### src/rtl/config_bus_master.sv
// ---------------------------------------------------------------------------
// config_bus_master
//
// Upstream driver for a tile core's configuration port. Requests arrive on a
// valid/ready interface, are sequenced onto the core's config pins (address,
// data, read strobe, write strobe), and a response is returned on a second
// valid/ready interface. Only one transaction is in flight at a time.
//
// Optional feature, enabled by defining CFG_READBACK_VERIFY_EN:
//   every write is followed by a readback of the same address. The captured
//   value becomes resp_data, and resp_err flags a mismatch against the
//   written data. Without the macro, resp_err is tied low and no comparator
//   is built.
//
// Parameters:
//   ADDR_WIDTH   - config address width
//   DATA_WIDTH   - config data width
//   READ_LATENCY - cycles cfg_read is held before read data is sampled (1..15)
//   CNT_WIDTH    - width of the completed-transaction counter
//
// Ports:
//   real_clk, real_rst      clock, asynchronous active-high reset
//   req_valid/req_ready     request handshake (ready only while idle)
//   req_write               1 = write, 0 = read
//   req_addr, req_data      request address / write data
//   cfg_addr, cfg_data      to core config_config_addr / config_config_data
//   cfg_read, cfg_write     to core config_read / config_write
//   cfg_rdata               from core read_config_data
//   resp_valid/resp_ready   response handshake
//   resp_data               read data (0 for plain writes)
//   resp_err                readback mismatch flag
//   txn_count               completed transactions, wraps to 0
// ---------------------------------------------------------------------------
module config_bus_master #(
    parameter int ADDR_WIDTH   = 8,
    parameter int DATA_WIDTH   = 32,
    parameter int READ_LATENCY = 1,
    parameter int CNT_WIDTH    = 16
) (
    input  logic                  real_clk,
    input  logic                  real_rst,
    input  logic                  req_valid,
    output logic                  req_ready,
    input  logic                  req_write,
    input  logic [ADDR_WIDTH-1:0] req_addr,
    input  logic [DATA_WIDTH-1:0] req_data,
    output logic [ADDR_WIDTH-1:0] cfg_addr,
    output logic [DATA_WIDTH-1:0] cfg_data,
    output logic                  cfg_read,
    output logic                  cfg_write,
    input  logic [DATA_WIDTH-1:0] cfg_rdata,
    output logic                  resp_valid,
    input  logic                  resp_ready,
    output logic [DATA_WIDTH-1:0] resp_data,
    output logic                  resp_err,
    output logic [CNT_WIDTH-1:0]  txn_count
);

    typedef enum logic [1:0] {
        IDLE,
        WRITE,
        READ_WAIT,
        RESP
    } state_t;

    // READ_LATENCY is limited to 1..15, so a 4-bit wait counter suffices.
    localparam logic [3:0] LAT_LOAD = 4'(READ_LATENCY);

    state_t                state;
    state_t                state_next;
    logic [3:0]            wait_cnt;
    logic [3:0]            wait_cnt_next;
    logic                  last_wait;
    logic [ADDR_WIDTH-1:0] cfg_addr_next;
    logic [DATA_WIDTH-1:0] cfg_data_next;
    logic                  cfg_read_next;
    logic                  cfg_write_next;
    logic                  resp_valid_next;
    logic [DATA_WIDTH-1:0] resp_data_next;
    logic [CNT_WIDTH-1:0]  txn_count_next;

`ifdef CFG_READBACK_VERIFY_EN
    // Remembers whether the readback in progress belongs to a write, so only
    // write readbacks can raise resp_err.
    logic txn_write;
    logic txn_write_next;
    logic resp_err_next;
`endif

    assign req_ready = (state == IDLE);
    assign last_wait = (wait_cnt == 4'd1);

    // State register.
    always_ff @(posedge real_clk or posedge real_rst) begin
        if (real_rst) begin
            state <= IDLE;
        end else begin
            state <= state_next;
        end
    end

    // Next-state decode.
    always_comb begin
        state_next = state;
        case (state)
            IDLE: begin
                if (req_valid) begin
                    state_next = req_write ? WRITE : READ_WAIT;
                end
            end
            WRITE: begin
`ifdef CFG_READBACK_VERIFY_EN
                state_next = READ_WAIT;
`else
                state_next = RESP;
`endif
            end
            READ_WAIT: begin
                if (last_wait) begin
                    state_next = RESP;
                end
            end
            RESP: begin
                if (resp_ready) begin
                    state_next = IDLE;
                end
            end
            default: state_next = IDLE;
        endcase
    end

    // Next values of the registered outputs. The strobes default low so each
    // is high only for the cycles its state explicitly requests; the address,
    // data and response fields default to holding.
    always_comb begin
        cfg_addr_next   = cfg_addr;
        cfg_data_next   = cfg_data;
        cfg_read_next   = 1'b0;
        cfg_write_next  = 1'b0;
        resp_valid_next = resp_valid;
        resp_data_next  = resp_data;
        txn_count_next  = txn_count;
        wait_cnt_next   = wait_cnt;
`ifdef CFG_READBACK_VERIFY_EN
        txn_write_next  = txn_write;
        resp_err_next   = resp_err;
`endif
        case (state)
            IDLE: begin
                if (req_valid) begin
                    cfg_addr_next = req_addr;
                    cfg_data_next = req_data;
`ifdef CFG_READBACK_VERIFY_EN
                    txn_write_next = req_write;
                    resp_err_next  = 1'b0;
`endif
                    if (req_write) begin
                        cfg_write_next = 1'b1;
                    end else begin
                        cfg_read_next = 1'b1;
                        wait_cnt_next = LAT_LOAD;
                    end
                end
            end
            WRITE: begin
`ifdef CFG_READBACK_VERIFY_EN
                cfg_read_next = 1'b1;
                wait_cnt_next = LAT_LOAD;
`else
                resp_valid_next = 1'b1;
                resp_data_next  = '0;
`endif
            end
            READ_WAIT: begin
                wait_cnt_next = wait_cnt - 4'd1;
                if (last_wait) begin
                    resp_valid_next = 1'b1;
                    resp_data_next  = cfg_rdata;
`ifdef CFG_READBACK_VERIFY_EN
                    // cfg_data still holds the written value during readback.
                    resp_err_next = txn_write && (cfg_rdata != cfg_data);
`endif
                end else begin
                    cfg_read_next = 1'b1;
                end
            end
            RESP: begin
                if (resp_ready) begin
                    resp_valid_next = 1'b0;
                    txn_count_next  = txn_count + CNT_WIDTH'(1);
                end
            end
            default: begin
                resp_valid_next = 1'b0;
            end
        endcase
    end

    // Output and datapath registers.
    always_ff @(posedge real_clk or posedge real_rst) begin
        if (real_rst) begin
            cfg_addr   <= '0;
            cfg_data   <= '0;
            cfg_read   <= 1'b0;
            cfg_write  <= 1'b0;
            resp_valid <= 1'b0;
            resp_data  <= '0;
            txn_count  <= '0;
            wait_cnt   <= 4'd0;
        end else begin
            cfg_addr   <= cfg_addr_next;
            cfg_data   <= cfg_data_next;
            cfg_read   <= cfg_read_next;
            cfg_write  <= cfg_write_next;
            resp_valid <= resp_valid_next;
            resp_data  <= resp_data_next;
            txn_count  <= txn_count_next;
            wait_cnt   <= wait_cnt_next;
        end
    end

`ifdef CFG_READBACK_VERIFY_EN
    // Readback comparison state.
    always_ff @(posedge real_clk or posedge real_rst) begin
        if (real_rst) begin
            txn_write <= 1'b0;
            resp_err  <= 1'b0;
        end else begin
            txn_write <= txn_write_next;
            resp_err  <= resp_err_next;
        end
    end
`else
    assign resp_err = 1'b0;
`endif

endmodule

### config.mk
export PLATFORM = ihp-sg13g2
export DESIGN_NAME = config_bus_master
export DESIGN_NICKNAME = d
export VERILOG_FILES = /design/src/rtl/config_bus_master.sv
export SDC_FILE = /design/constraint.sdc
export NUM_CORES = 1
export LEC_CHECK = 0
export BUFFER_PORTS_ARGS = -buffer_cell sg13g2_buf_2
export CORE_MARGIN = 20
export CORE_UTILIZATION = 49
export CTS_CLUSTER_DIAMETER = 150
export DETAILED_ROUTE_END_ITERATION = 8
export GPL_TIMING_DRIVEN = 0
export PLACE_DENSITY = 0.8
export SLEW_MARGIN = 10
export SYNTH_ARGS = -nofsm -noshare
export SYNTH_HDL_FRONTEND = slang
export SYNTH_SLANG_ARGS = --single-unit
### constraint.sdc
create_clock -name real_clk -period 2.6 [get_ports real_clk]
set_input_delay 0.39 -clock real_clk [delete_from_list [all_inputs] [get_ports real_clk]]
set_output_delay 0.39 -clock real_clk [all_outputs]
set_load 0.05 [all_outputs]
After elaboration in Yosys (flattened, before gate mapping)
Cells that the tools add are included.

word-level totals
  ROM bits = 0
  bits in latches = 0
  output and inout bits = 93
  memories kept = 0
  input port bits = 77
  register bits after elaboration = 97
  word-level logic and storage cells = 49
  RAM bits = 0

cells by class
  multipliers = 0
  shift-type cells = 0
  $lt $le $gt $ge = 0
  reduce and logical (&&, ||, !) cells = 10
  equality and inequality tests = 8
  mux-type cells = 20
  $add $sub $neg = 2
  divide/modulo/power cells = 0
  bitwise logic cells = 0

operators with widths
  operator                                          count
  case mux 32 bit (2 select lines)                  1
  two-way mux 32 bit                                1
  adder 16 x 1 -> 16 bit, second input constant     1
  AND reduction 3 bit                               3
  two-way mux 1 bit                                 8
  two-way mux 2 bit                                 4
  two-way mux 4 bit                                 2
  != test 2 bit, second input constant              4
  case mux 2 bit (4 select lines)                   1
  case mux 4 bit (2 select lines)                   1
  AND reduction 2 bit                               3
  == test 2 bit, second input constant              2
  == test 4 x 1 -> 1 bit, second input constant     1
  nonzero test 2 bit                                2
  subtractor 4 x 1 -> 4 bit, second input constant  1
  case mux 1 bit (3 select lines)                   1
  nonzero test 3 bit                                1
  == test 2 x 1 -> 1 bit, second input constant     1
  zero test 2 bit                                   1
  case mux 1 bit (2 select lines)                   1

Depth between registers and ports, before layout
  word-level depth = 3
  gate-level depth with buffers = 6

Worst setup path after synthesis
Ideal clock, no wire load.

  kind = input-to-reg
  start = input resp_ready
  end = register txn_count[15]
  arrival time = 1.090 ns
  setup time = 0.129 ns
  setup slack = 1.381 ns
  stages on the path = 4
  buffers on the path = 0
  data required time = 2.471 ns
  path through = nand4_1 > nor4_2 > nand4_1 > xnor2_1

between the ends
  cells in the longest elaborated chain, start to end = 1

RTL lines
  item                           line  source
  start, declared                53    input logic resp_ready,
  AND reduction 2 bit (no line)  --
  end signal, assigned           217   txn_count <= txn_count_next;
  end, declared                  56    output logic [CNT_WIDTH-1:0] txn_count

Every way passes these cells.
A chain may end at the register's enable or synchronous reset.

Worst setup path after layout
  start = register state[1]
  end = output req_ready

between the ends
  cells in the longest elaborated chain, start to end = 1

RTL lines
  item                    line  source
  start, declared         69    state_t state;
  start signal, assigned  98    state <= state_next;
  zero test 2 bit         90    assign req_ready = (state == IDLE);
  end, declared           43    output logic req_ready,

Every way passes these cells.

==> results.sh <==
export IMPL_status="complete, but fails checks"
export IMPL_violations="fanout limit"
export IMPL_drive_gt1_share_pct=33.6
export IMPL_hold_depth=3
export IMPL_metal3RoutedLength_um=6790
export IMPL_fp_dieW_um=161
export IMPL_critPathMaxFanout=8
export IMPL_routed_wl_um=16500
export IMPL_synthTopCellsByArea="dfrbpq_1 (66%), mux2_1 (10%), nand3_1 (4.7%)"
export IMPL_cts_setup_buffers=0
export IMPL_coreArea_sq_um=14200
export IMPL_dieArea_sq_um=26000
export IMPL_max_slew_margin_rel_pct=88.9
export IMPL_tritoncts="done"
export IMPL_crit_path_frequent_cell="buf_1"
export IMPL_die_h_um=161
export IMPL_ctsHoldBuffers=0
export IMPL_cp_arrival_ns=1.06
export IMPL_rr_endpoint="txn_count[15]"
export IMPL_critPathRequiredTime_ns=2.21
export IMPL_grt_max_degree=17
export IMPL_min_to="resp_data[1]"
export IMPL_yosysTopAreaCell="dfrbpq_1"
export IMPL_critPathLaunchType="flop"
export IMPL_dr_pass1_iters=4
export IMPL_slowest_stage="dfrbpq_1"
export IMPL_syn_avg_cell_area_sq_um=21.8
export IMPL_drc=0
export IMPL_seq_area_frac_synth_pct=66.0
export IMPL_fillCellCount=693
export IMPL_overflow=0
export IMPL_io_pins=170
export IMPL_synth_most_common_cell="dfrbpq_1"
export IMPL_r2r_start="state[0]"
export IMPL_worstPathCellList="buf_1, buf_1, nor2_1, buf_2"
export IMPL_numCtsBuffers=17
export IMPL_end_kind="primary output"
export IMPL_p_int_mw=3.85
export IMPL_viasPerCell=5.61
export IMPL_synthDominantCellAreaShare_pct=66.0
export IMPL_leakagePower_nw=360
export IMPL_synth_ff_type="dfrbpq_1"
export IMPL_route_metal4_wl_um=287
export IMPL_power_total_mw=5.66
export IMPL_layout_nets=626
export IMPL_power_switching_mw=1.81
export IMPL_powerDensity_nw_per_um2=600
export IMPL_rows=31
export IMPL_drv_slew=0
export IMPL_drv_fanout=1
export IMPL_synth_fp_nets=407
export IMPL_p_comb_share_pct=32.9
export IMPL_grt_pass1_wl_um=24800
export IMPL_fin_skew_ns=0.00322
export IMPL_numClockSinks=97
export IMPL_num_vias=3153
export IMPL_reg2reg_depth=6
export IMPL_hold_viol_final=0
export IMPL_clkPwrFrac_pct=15.3
export IMPL_timing_fmax_mhz=690
export IMPL_worstHoldStart="cfg_rdata[1]"
export IMPL_grt_pass1_vias=3316
export IMPL_drv_cap=0
export IMPL_peakVddDrop_v=0.00814
export IMPL_tightest_slew_ns=0.277
export IMPL_path_clk_slew_ns=0.04
export IMPL_switching_share_pct=32.0
export IMPL_synth_distinct_cells=24
export IMPL_htreeDepth=4
export IMPL_critPathTopFamily="buffers and inverters"
export IMPL_timing_hold_ws_ns=0.227
export IMPL_yosys_warnings=1
export IMPL_cts_buffer_depth=2
export IMPL_post_cts_resized_instances=0
export IMPL_cts_root_buffer="buf_4"
export IMPL_min_period_ns=1.45
export IMPL_cp_slowest_stage_delay_ns=0.24
export IMPL_crit_buf_inv=3
export IMPL_io_buffer_count=168
export IMPL_grt_usage_pct=8.65
export IMPL_hpwl_um=13400
export IMPL_area_growth_pct=30.9
export IMPL_diodes=0
export IMPL_synth_area_sq_um=7200
export IMPL_fin_crit_sh_pct=55.7
export IMPL_wl_metal2_um=9470
export IMPL_worstHoldPathType="in -> reg"
export IMPL_ff2ff_setup_slack_ns=1.19
export IMPL_antenna_found_initial=0
export IMPL_ant_nets=0
export IMPL_rsz0062_at_grt="no"
export IMPL_clock_latency_ns=0.33
export IMPL_place_congestion=0.572
export IMPL_yosys_top_cells_count="dfrbpq_1 (97), mux2_1 (41), nand3_1 (37)"
export IMPL_nWellTaps=0
export IMPL_initial_utilization_pct=50.8
export IMPL_final_setup_viol_count=0
export IMPL_critPathKind="reg -> out"
export IMPL_syn_inst=330
export IMPL_wl_per_cell_um=29.4
export IMPL_ys_ff_latch=97
export IMPL_drtIter0Drc=142
export IMPL_pwr_share_seq_pct=51.8
-- cells in the final DEF (no fill, tap or decap), drive strengths merged --
cell type,count
mux2,41
xor2,6
nand3,37
nand4,7
and3,2
a21oi,2
nand2,7
nand2b,3
xnor2,10
tielo,1
a21o,3
buf,236
nor2b,4
dfrbpq,97
and2,3
a22oi,2
inv,51
nor4,1
and4,1
nor2,7
nor3,6
o21ai,35
-- power groups by stage --
stage               registers, mW  clock network, mW  logic (mW)
floorplan                    3.70                  0       0.517
global route                 2.97              0.942        1.97
CTS                          2.93              0.882        1.89
finish                       2.93              0.865        1.87
detailed placement           2.96                  0        1.87
global placement             2.95                  0        1.81
-- flip-flops by register name (all words and copies together) (netlist names) --
name        cells
wait_cnt        4
cfg_addr        8
state           2
resp_valid      1
cfg_write       1
cfg_read        1
txn_count      16
cfg_data       32
resp_data      32
-- worst reg2reg max path, stage by stage (launching register included) --
cell and delay (ns):
dfrbpq_1 0.20, buf_8 0.08, buf_1 0.14, nand4_1 0.25, nor4_2 0.30, nand4_1 0.21, xnor2_1 0.12
-- routing by layer --
| metal | share of wire [%] | GRT usage [%] |
|---|---|---|
| Metal5 | 0 | 0 |
| Metal3 | 41 | 12.5 |
| Metal2 | 57 | 23.3 |
| Metal4 | 1.7 | 0.140 |
-- how the worst max path moves through the flow --
| stage | startpoint | end | cells past startpoint |
|---|---|---|---|
| floorplan | real_rst | cfg_addr[0] | 1 |
| global placement | real_rst | txn_count[10] | 2 |
| detailed placement | req_valid | cfg_addr[4] | 7 |
| CTS | state[1] | req_ready | 4 |
| global route | state[1] | req_ready | 4 |
| finish | state[1] | req_ready | 4 |
-- through the flow --
stage / setup WS, ns / util, % / cell area, sq um / TNS (ns) / instances
after floorplan: 0.331 / - / 7200 / 0 / 330
final: 1.15 / 66.6 / 9430 / 0 / 562
after global placement: -0.274 / 61.6 / 8730 / -24.86 / 498
after detailed placement: 1.03 / 63.2 / 8960 / 0 / 530
after CTS: 1.15 / 66.6 / 9430 / 0 / 562
after global routing: 1.07 / 66.6 / 9430 / 0 / 562
-- layout make-up --
cell class	instances	area, sq um	area share (%)
clock buffers	17	392	4.15
tie cells	1	7.26	0.0769
plain buffers	19	158	1.67
inverters	36	196	2.08
multi-input cells	177	2090	22.2
flip-flops and latches	97	4750	50.4
clock inverters	15	81.6	0.865
repair buffers	200	1760	18.6
-- kinds of logic (layout without fill, tap and decap cells) --
family	count (synthesis)	in the layout	synth area share, %
flip-flops	97	97	66.0
AND/OR/NAND/NOR	78	78	10.0
buffers and inverters	55	287	4.91
AO/OA/AOI/OAI	42	42	5.49
multiplexers	41	41	10.3
XOR/XNOR	16	16	3.22
other	1	1	0.101
Note: power is estimated with default switching activity, not from simulation.
